## src/rtl/serial_nibble_framer.sv

```systemverilog
// rtl/serial_nibble_framer.sv - serial MSB-first bit stream framed into buffered 4-bit nibbles
// One-entry output buffer with sticky overflow and a modulo-256 delivered-nibble count.
module serial_nibble_framer (
  input  logic       clk,
  input  logic       rst,
  input  logic       sin,
  input  logic       sin_valid,
  input  logic       sync,
  output logic [3:0] x,
  output logic       out_valid,
  input  logic       out_ready,
  output logic       ovf,
  output logic [7:0] nib_cnt
);

  typedef enum logic {IDLE, SHIFT} state_t;

  state_t      state_q, state_d;
  logic [1:0]  bcnt_q, bcnt_d;
  logic [3:0]  sr_q, sr_d;
  logic [3:0]  x_q, x_d;
  logic        out_valid_q, out_valid_d;
  logic        ovf_q, ovf_d;
  logic [7:0]  nib_cnt_q, nib_cnt_d;
  logic        complete;
  logic        drain;

  always_comb begin
    state_d     = state_q;
    bcnt_d      = bcnt_q;
    sr_d        = sr_q;
    x_d         = x_q;
    out_valid_d = out_valid_q;
    ovf_d       = ovf_q;
    nib_cnt_d   = nib_cnt_q;
    complete    = 1'b0;
    drain       = out_valid_q & out_ready;

    if (sin_valid) begin
      if (sync) begin
        // sync always restarts framing, even on what would be the 4th bit
        sr_d    = {sin, 3'b000};
        bcnt_d  = 2'd1;
        state_d = SHIFT;
      end else if (state_q == SHIFT) begin
        // bit position counts down from 3 as bcnt counts up, i.e. position = ~bcnt
        sr_d[~bcnt_q] = sin;
        bcnt_d        = bcnt_q + 2'd1;
        complete      = (bcnt_q == 2'd3);
      end
    end

    if (drain) begin
      out_valid_d = 1'b0;
    end

    if (complete) begin
      if (!out_valid_q || drain) begin
        x_d         = sr_d;
        out_valid_d = 1'b1;
        nib_cnt_d   = nib_cnt_q + 8'd1;
      end else begin
        ovf_d = 1'b1;
      end
    end
  end

  always_ff @(posedge clk) begin
    if (rst) begin
      state_q     <= IDLE;
      bcnt_q      <= 2'd0;
      sr_q        <= 4'd0;
      x_q         <= 4'd0;
      out_valid_q <= 1'b0;
      ovf_q       <= 1'b0;
      nib_cnt_q   <= 8'd0;
    end else begin
      state_q     <= state_d;
      bcnt_q      <= bcnt_d;
      sr_q        <= sr_d;
      x_q         <= x_d;
      out_valid_q <= out_valid_d;
      ovf_q       <= ovf_d;
      nib_cnt_q   <= nib_cnt_d;
    end
  end

  assign x         = x_q;
  assign out_valid = out_valid_q;
  assign ovf       = ovf_q;
  assign nib_cnt   = nib_cnt_q;

endmodule
```

## config.mk

```make
export PLATFORM = asap7
export DESIGN_NAME = serial_nibble_framer
export DESIGN_NICKNAME = d
export VERILOG_FILES = /design/src/rtl/serial_nibble_framer.sv
export SDC_FILE = /design/constraint.sdc
export NUM_CORES = 1
export LEC_CHECK = 0
export BUFFER_PORTS_ARGS = -buffer_cell BUFx2_ASAP7_75t_R
export CAP_MARGIN = 30
export CORE_UTILIZATION = 57
export CORNER = TC
export CTS_BUF_LIST = BUFx4_ASAP7_75t_R BUFx8_ASAP7_75t_R
export DETAILED_ROUTE_END_ITERATION = 6
export PLACE_DENSITY_LB_ADDON = 0.2
export SETUP_SLACK_MARGIN = 15.0
export SLEW_MARGIN = 20
export SYNTH_ARGS = -nofsm -noshare
export SYNTH_HDL_FRONTEND = slang
export SYNTH_SLANG_ARGS = --single-unit
```

## constraint.sdc

```tcl
# times in ps, capacitances in fF
create_clock -name clk -period 350 [get_ports clk]
set_input_delay 35 -clock clk [delete_from_list [all_inputs] [get_ports clk]]
set_output_delay 35 -clock clk [all_outputs]
set_load 3 [all_outputs]
```

==> metrics.txt, run 1 <==
status finished clean; WP data arrival 310 ps; root buf cell BUFx4; max_cap viols 0; max incr delay on CP 84 ps; count of input and output buffers 19; count of cell types in the netlist 23; fill count 129; fin crit period 270 ps; Core ar. 24.7 µm²; Skew-Pair Late Insertion Delay around 52 ps; wire per inst 1.50 µm; post_cts resized 0; via count 1086; Critical Path End Type register; Final period util about 77%; Yosys top cell area share between 40% and 50%; Startpoint Class register; slew margin rel. 70.5%; post-DP HPWL 197 µm; final worst slack between 70 and 80 ps; Slew Viols, Final 0; DRC viols 0; CTS tree done; HP Start sin; Worst EP required 390 ps; reg2reg end nib_cnt[7]; DR iter-0 viols 30; Initial Util between 60 and 70%; chip width about 7.1 µm; Clock Power Share 34.0%; gr ovfl total 0; hold slack final 2.99 ps; die area 51.0 µm²; post-place setup slack 78.5 ps; final setup vio count 0; Post-synth ARST share 0%; drt pass-1 iters 2; flops & latches, synth 21; setup TNS 0 ps; crit path buf inv count 0; DRT antenna net count 0; Commonest cells post-synth 21 x DFFHQNx1, 21 x INVx1, 9 x NOR2x1; commonest register cell after synthesis DFFHQNx1; Final #Nets 144; Hold Fails Final Rpt 0; CTS H-Tree Depth 1; total power 0.000123 W; internal power ~0.000095 W; Fin Clk Skew 2.33 ps; Antenna diodes 0; final core utilization a little under three quarters; synthesized cell area 15.1 µm²; Worst-path clk slew 23 ps; vias in the first global route 1039; Yosys top cell by area DFFHQNx1; CP Class register to register; Hold Path Sink sr_q[3]; first-pass GRT wire length 444 µm; Post-Syn Instances ~120; Worst Max-Slew Pin Slew between 90 and 100 ps; R2R Setup Slk 80 ps; launching point of the worst reg2reg path bcnt_q[0]; maximum vdd drop between 3 and 4 mV; cells on worst reg2reg path 4; CP Max Fanout 13; unrepaired setup endpoints after global routing false; All-Layer GR Usage roughly 7%; pwr dens around 7000 nW/µm²; post-synthesis sequential area ratio 40.6%; cts hold-fix bufs 0; Fmax 3700 MHz; sw power 0.0000276 W; synthesis warning total 1; Sw Ratio between 20% and 30%; pin count of the biggest net entering global routing 14; share of cells above drive strength 1 35.8%; die height just over 7 µm; clk buf depth 2; I/O pin total 20; total CTS buffers 3; CP max stage cell OR5x1; crit path cell chain OR2x2, OR5x1, OR4x1, OAI21x1; power share of the combinational group 6.8%; CP delay by family, top simple AND/OR/NAND/NOR gates; global placement routability congestion around 0.50; routed wire length 259 µm; Synth-to-Final Area Change 16.4%; Flop pwr share 59.2%; Hold Path Cell Cnt 3; Synth area leaders DFFHQNx1 41%, INVx1 6.1%, NOR2x1 5.2%, OA21x2 4.7%, AND2x2 4.6%; FP Rows 18; Via density 6.28; syn_nets 124; Pleak roughly 16 nW; post-CTS setup buffers 0; Synth Area per Inst between 0.1 and 0.15 µm²; clk sink count 21; HP Class input pin to register
worst min-delay path, delay by kind of cell:
| family | cells | cell delay, ps |
|---|---|---|
| AO/OA/AOI/OAI | 2 | 17 |
| buffers and inverters | 1 | 18 |
state kept, by name, summed over array words and instances, names as in the netlist:
name       count
ovf            1
out_valid      1
state_q        1
x              4
nib_cnt        8
bcnt_q         2
sr_q           4
layout by cell type (no fill, tap or decap):
cell / synthesis / layout
OR2x2: 4 / 4
AO21x1: 4 / 4
NOR2x1: 9 / 9
OR5x1: 4 / 4
OA21x2: 7 / 7
AND5x2: 1 / 1
NAND2x1: 2 / 2
DFFHQNx1: 21 / 21
OAI21x1: 5 / 5
AOI211x1: 3 / 3
XNOR2x2: 2 / 2
AND5x1: 1 / 1
AND4x1: 4 / 4
BUFx2: 3 / 19
AOI21x1: 3 / 3
INVx1: 21 / 21
BUFx4: 0 / 4
OA211x2: 4 / 4
AO32x1: 2 / 2
AND2x2: 8 / 8
OR4x1: 3 / 3
AND3x1: 1 / 1
OR3x1: 5 / 5
kinds of logic after synthesis:
kind of cell    synth area share (%)
simple gates                    27.4
buf+inv                         8.51
compound gates                  21.4
flops                           40.6
xor+xnor                        2.13
area by class of cell:
cell class,instances,area [µm²],share of cell area (%)
multi-input combinational,72,7.67,43.7
inverter,21,0.919,5.23
timing repair buffer,19,1.39,7.89
tap,36,1.05,5.98
sequential,21,6.12,34.9
clock buffer,4,0.408,2.33
routing by layer:
layer / global-route usage [%] / wire, µm / vias to the layer above
M1: - / - / 443
M2: 14.3 / 101 / 567
M3: 14.3 / 131 / 61
M4: 2.32 / 19 / 15
M5: 2.20 / 7 / 0
M6: 0 / 0 / 0
M7: 0 / 0 / -
stage by stage:
stage,cell area [µm²],std cells
2_1_floorplan,15.1,118
4_1_cts,17.6,173
5_1_grt,17.6,173
3_5_place_dp,17.1,169
6_report,17.6,173
3_3_place_gp,17.1,169
power groups by stage:
stage,sequential [W],combinational (W),clock (W)
finish,0.0000728,0.00000840,0.0000419
global placement,0.0000757,0.00000821,0
CTS,0.0000728,0.00000835,0.0000420
detailed placement,0.0000758,0.00000831,0
floorplan,0.0000756,0.00000650,0
global route,0.0000729,0.00000886,0.0000438
how the worst max path moves through the flow:
stage,start,endpoint,slack (ps),cells past startpoint
after floorplan,bcnt_q[0],nib_cnt[7],96,5
final,bcnt_q[0],nib_cnt[7],80,4
after global placement,bcnt_q[0],nib_cnt[7],85,4
after detailed placement,bcnt_q[0],nib_cnt[7],78,4
after global routing,bcnt_q[0],nib_cnt[7],73,4
after CTS,bcnt_q[0],nib_cnt[7],81,4
Power figures use the tool's default switching activity.
==> run 2: changes to the inputs <==
- clock period: 350 -> 280 ps (I/O delays scaled with it)
==> run 2 against run 1 <==
Net effect:
- combinational power increased by 55%
- hold slack gained 1.4 ps
- register-to-register slack worse by 46 ps
- critical path type unchanged
- flip-flop and latch count unchanged
- sequential share of layout area fell by 0.82 points
- clock skew up 0.31 ps
- maximum frequency increased by 9.6%
- design area is 2.4% higher
- setup slack got worse by 46 ps
- final cell count grew 2.9%
- highest routed layer unchanged
- critical endpoint unchanged
==> metrics.txt, run 2 (same netlist as run 1, synthesis figures left out) <==
status finished clean; total power 0.000155 W (+26%); CP Class register to register; DRT antenna net count 0 (unchanged); Skew-Pair Late Insertion Delay 52 ps (about the same); Worst EP required 321 ps (-68 ps); cells on worst reg2reg path 4 (unchanged); die area 51.0 µm² (unchanged); unrepaired setup endpoints after global routing false; count of input and output buffers 19 (unchanged); wire per inst 1.35 µm (-9.6%); final setup vio count 0 (unchanged); vias in the first global route 1008 (-3.0%); Hold Fails Final Rpt 0 (unchanged); fill count 126 (-2.3%); share of cells above drive strength 1 38.0% (+2.3 points); max reg flops 8 (unchanged); CTS H-Tree Depth 1 (unchanged); crit path cell chain NOR2x1, OR5x1, OR4x1, OAI21x1; Final #Nets 149 (+3.5%); M4 WL 20 µm (+5.3%); pin count of the biggest net entering global routing 14 (unchanged); Initial Util 61.1% (unchanged); routed wire length 241 µm (-6.9%); clk sink count 21 (unchanged); Hold Path Cell Cnt 2 (-1); Worst Max-Slew Pin Slew 97.6 ps (+3.14 ps); Antenna diodes 0 (unchanged); finished layout cell area 18.0 µm² (+2.4%); CP Max Fanout 13 (unchanged); Fmax 4060 MHz (+9.6%); die height 7.14 µm (unchanged); max incr delay on CP 87 ps (+3 ps); first-pass GRT wire length 432 µm (-2.7%); post-DP HPWL 187 µm (-5.1%); maximum vdd drop 4.81 mV (+37%); max_cap viols 0 (unchanged); total CTS buffers 3 (unchanged); chip width 7.14 µm (unchanged); Startpoint Class register; dpl cell area 17.5 µm² (+2.0%); most frequent cells in the layout 21 x INVx1, 21 x DFFHQNx1, 20 x BUFx2; Pleak 16.5 nW (+4.1%); Core ar. 24.7 µm² (unchanged); via count 1085 (-0.092%); pwr dens 8610 nW/µm² (+23%); Synth-to-Final Area Change 19.2%; All-Layer GR Usage 6.43% (-0.38 points); DR iter-0 viols 12 (-60%); gr ovfl total 0 (unchanged); fin crit period 246 ps (-23.7 ps); WP data arrival 288 ps (-22 ps); Final period util 88.0% (+11 points); Detail Route M3 WL 113 µm (-14%); HP Class input pin to register; setup TNS 0 ps (unchanged); Critical Path End Type register; post-CTS setup buffers 0 (unchanged); root buf cell BUFx4; FP Rows 18 (unchanged); Slew Viols, Final 0 (unchanged); clk buf depth 2 (unchanged); CP max stage cell OR5x1; DRC viols 0 (unchanged); drt pass-1 iters 2 (unchanged); Worst-path clk slew 23 ps (about the same); I/O pin total 20 (unchanged); global placement routability congestion 0.495 (-1.0%); slew margin rel. 69.5% (-0.98 points); Fin Clk Skew 2.63 ps (+0.307 ps); CTS tree done; M2 Wirelength 98 µm (-3.0%); Via density 6.10 (-2.9%)
[run 2: timing repair]
item | in CTS | in global routing
endpoints found under the hold margin | 1 | 0
hold buffers | 1 | 0
gates resized for setup | 0 | 0
[run 2: layout make-up]
type | instances | area (µm²) | share of cell area, %
Inverter | 21 | 0.919 | 5.11
Sequential cell | 21 | 6.12 | 34.1
Multi-Input combinational cell | 72 | 7.67 | 42.7
Tap cell | 36 | 1.05 | 5.84
Clock buffer | 4 | 0.408 | 2.27
Timing Repair Buffer | 24 | 1.81 | 10.1
[run 2: report_power, final]
| group | internal [W] | total [W] | switching [W] |
|---|---|---|---|
| logic | 0.00000536 | 0.0000130 | 0.00000761 |
| registers | 0.0000895 | 0.0000900 | 0.000000522 |
| clock network | 0.0000258 | 0.0000517 | 0.0000259 |
[run 2: metal layers]
metal  global-route usage (%)  part of all wire [%]  up-vias
M7                          0                     0        -
M5                       2.11                   3.3        0
M1                          -                     -      453
M2                       14.3                    41      563
M4                       2.56                   8.3       14
M3                       12.6                    47       55
M6                          0                     0        0
[run 2: final timing paths]
kind                  start         end  slack, ps
setup / recovery  out_valid  nib_cnt[7]         34
hold / removal          rst        x[2]          4
setup reg to reg  out_valid  nib_cnt[7]         34
hold reg to reg     sr_q[3]        x[3]         66
[run 2: critical path: cells and delay by family, from the launching register on]
kind / cells / cell delay [ps]
compound gates: 1 / 10
flops: 1 / 62
simple gates: 3 / 162
[run 2: through the flow]
step                util (%)  setup WS, ps  cells  hold WS (ps)
floorplan                  -          26.0    118          30.8
global placement        70.9          36.7    173          54.4
detailed placement      70.9          30.9    173          54.4
CTS                     72.9          34.9    178          6.35
global route            72.9          27.8    178          6.60
finish                  72.9          33.6    178          4.43
==> run 3: changes to the inputs <==
- CORE_UTILIZATION: 57 -> 45
==> run 3 against run 2 <==
Net effect:
- global-route usage is 1.1 points lower
- non-clock buffer count did not move
- sequential share of layout area shrank 0.30 points
- routed wire length grew 5.4%
- first-iteration DRC count increased by 120%
- flip-flop and latch count unchanged
- hold slack got worse by 2.3 ps
- largest cell class unchanged
- largest power group unchanged
- highest routed layer unchanged
==> metrics.txt, run 3 (same netlist as run 1, synthesis figures left out) <==
WP data arrival 282 ps (-6 ps); Multi-input gate area 7.67 µm² (unchanged); post-place setup slack 38.2 ps (+7.30 ps); finished layout cell area 18.1 µm² (+0.89%); crit path cell chain OR3x1, OR5x1, OR4x1, OAI21x1; DRT antenna net count 0 (unchanged); fill count 175 (+39%); max incr delay on CP 66 ps (-21 ps); max_cap viols 0 (unchanged); Critical Path End Type register; CTS H-Tree Depth 1 (unchanged); total CTS buffers 3 (unchanged); Skew-Pair Late Insertion Delay 53 ps (about the same); routed wire length 254 µm (+5.4%); M4 WL 19 µm (-5.0%); Antenna diodes 0 (unchanged); maximum vdd drop 5.14 mV (+6.8%); final core utilization 55.9% (-17 points); root buf cell BUFx4; gr ovfl total 0 (unchanged); first-pass GRT wire length 419 µm (-3.0%); unrepaired setup endpoints after global routing false; share of cells above drive strength 1 38.0% (unchanged); Via density 6.11 (+0.22%); Final #Nets 149 (unchanged); clk sink count 21 (unchanged); Core ar. 32.5 µm² (+32%); CP max stage cell DFFHQNx1; Post-Layout Cell Count 184 (+3.4%); Synth-to-Final Area Change 20.3%; placed cell count 179 (+3.5%); status finished clean; I/O pin total 20 (unchanged); Final period util 85.2% (-2.8 points); global placement routability congestion 0.473 (-4.5%); Slew Viols, Final 0 (unchanged); FP Rows 21 (+3); slew margin rel. 75.8% (+6.3 points); die height 7.79 µm (+9.0%); Worst Max-Slew Pin Slew 77.4 ps (-20.2 ps); vias in the first global route 1062 (+5.4%); chip width 7.79 µm (+9.0%); drt pass-1 iters 2 (unchanged); post_cts resized 0 (unchanged); pwr dens 8440 nW/µm² (-1.9%); Initial Util 46.5% (-15 points); die area 60.7 µm² (+19%); pin count of the biggest net entering global routing 14 (unchanged); post-DP HPWL 195 µm (+4.1%); Pleak 16.6 nW (+0.54%); CP Class register to register; DR iter-0 viols 26 (+14); wire per inst 1.38 µm (+2.0%); Hold Fails Final Rpt 0 (unchanged); final setup vio count 0 (unchanged); Worst-path clk slew 25 ps (+3 ps); most frequent cells in the layout 21 x INVx1, 21 x DFFHQNx1, 20 x BUFx2; clk buf depth 2 (unchanged); DRC viols 0 (unchanged); CTS tree done; crit path buf inv count 0 (unchanged); sequential cell area 6.12 µm² (unchanged); CP Max Fanout 6 (-7); Fin Clk Skew 2.61 ps (-0.0284 ps); Fmax 4190 MHz (+3.3%); setup TNS 0 ps (unchanged); count of input and output buffers 19 (unchanged); via count 1124 (+3.6%); CP delay by family, top simple AND/OR/NAND/NOR gates; M2 Wirelength 106 µm (+8.2%); Startpoint Class register; fin crit period 239 ps (-7.91 ps); max reg flops 8 (unchanged); final worst slack 41.5 ps (+7.91 ps); All-Layer GR Usage 5.38% (-1.1 points); Worst EP required 323 ps (+2 ps); Detail Route M3 WL 114 µm (+0.88%); dpl cell area 17.7 µm² (+1.0%); HP Class input pin to register
[run 3: cell types whose count changed in the layout (fill, tap and decap cells not counted), sizes merged]
cell,delta
BUF,-1
INV,+1
[run 3: worst paths after layout]
| kind | cells after the start | slack (ps) | end | start |
|---|---|---|---|---|
| min | 2 | 2 | sr_q[3] | rst |
| min reg2reg | 2 | 66 | x[3] | sr_q[3] |
| max | 4 | 41 | nib_cnt[7] | nib_cnt[0] |
| max reg2reg | 4 | 41 | nib_cnt[7] | nib_cnt[0] |
[run 3: area by class of cell]
class	count	area share, %
Clock buffer	3	1.69
Clock inverter	1	0.482
Inverter	21	5.06
Multi-Input combinational cell	72	42.3
Sequential cell	21	33.8
Tap cell	42	6.75
Timing Repair Buffer	24	9.97
[run 3: timing repair]
action	4_1_cts	5_1_grt
setup endpoints to repair	0	0
endpoints found under the hold margin	1	0
hold buffers	1	0
setup buffers	0	0
[run 3: metal layers]
metal	global-route usage, %	part of all wire [%]
M2	11.7	42
M3	10.2	45
M4	2.10	7.5
M5	2.54	5.5
M6	0	0
M7	0	0
[run 3: through the flow]
step / hold slack, ps / total power (W)
after global placement: 54.6 / 0.000106
after CTS: 4.14 / 0.000154
after floorplan: 30.8 / 0.000103
final: 2.08 / 0.000153
after global routing: 2.12 / 0.000157
after detailed placement: 55.4 / 0.000106
[run 3: power by group]
| group | internal (W) | switching [W] |
|---|---|---|
| Clock | 0.0000212 | 0.0000294 |
| Combinational | 0.00000509 | 0.00000742 |
| Sequential | 0.0000895 | 0.000000567 |
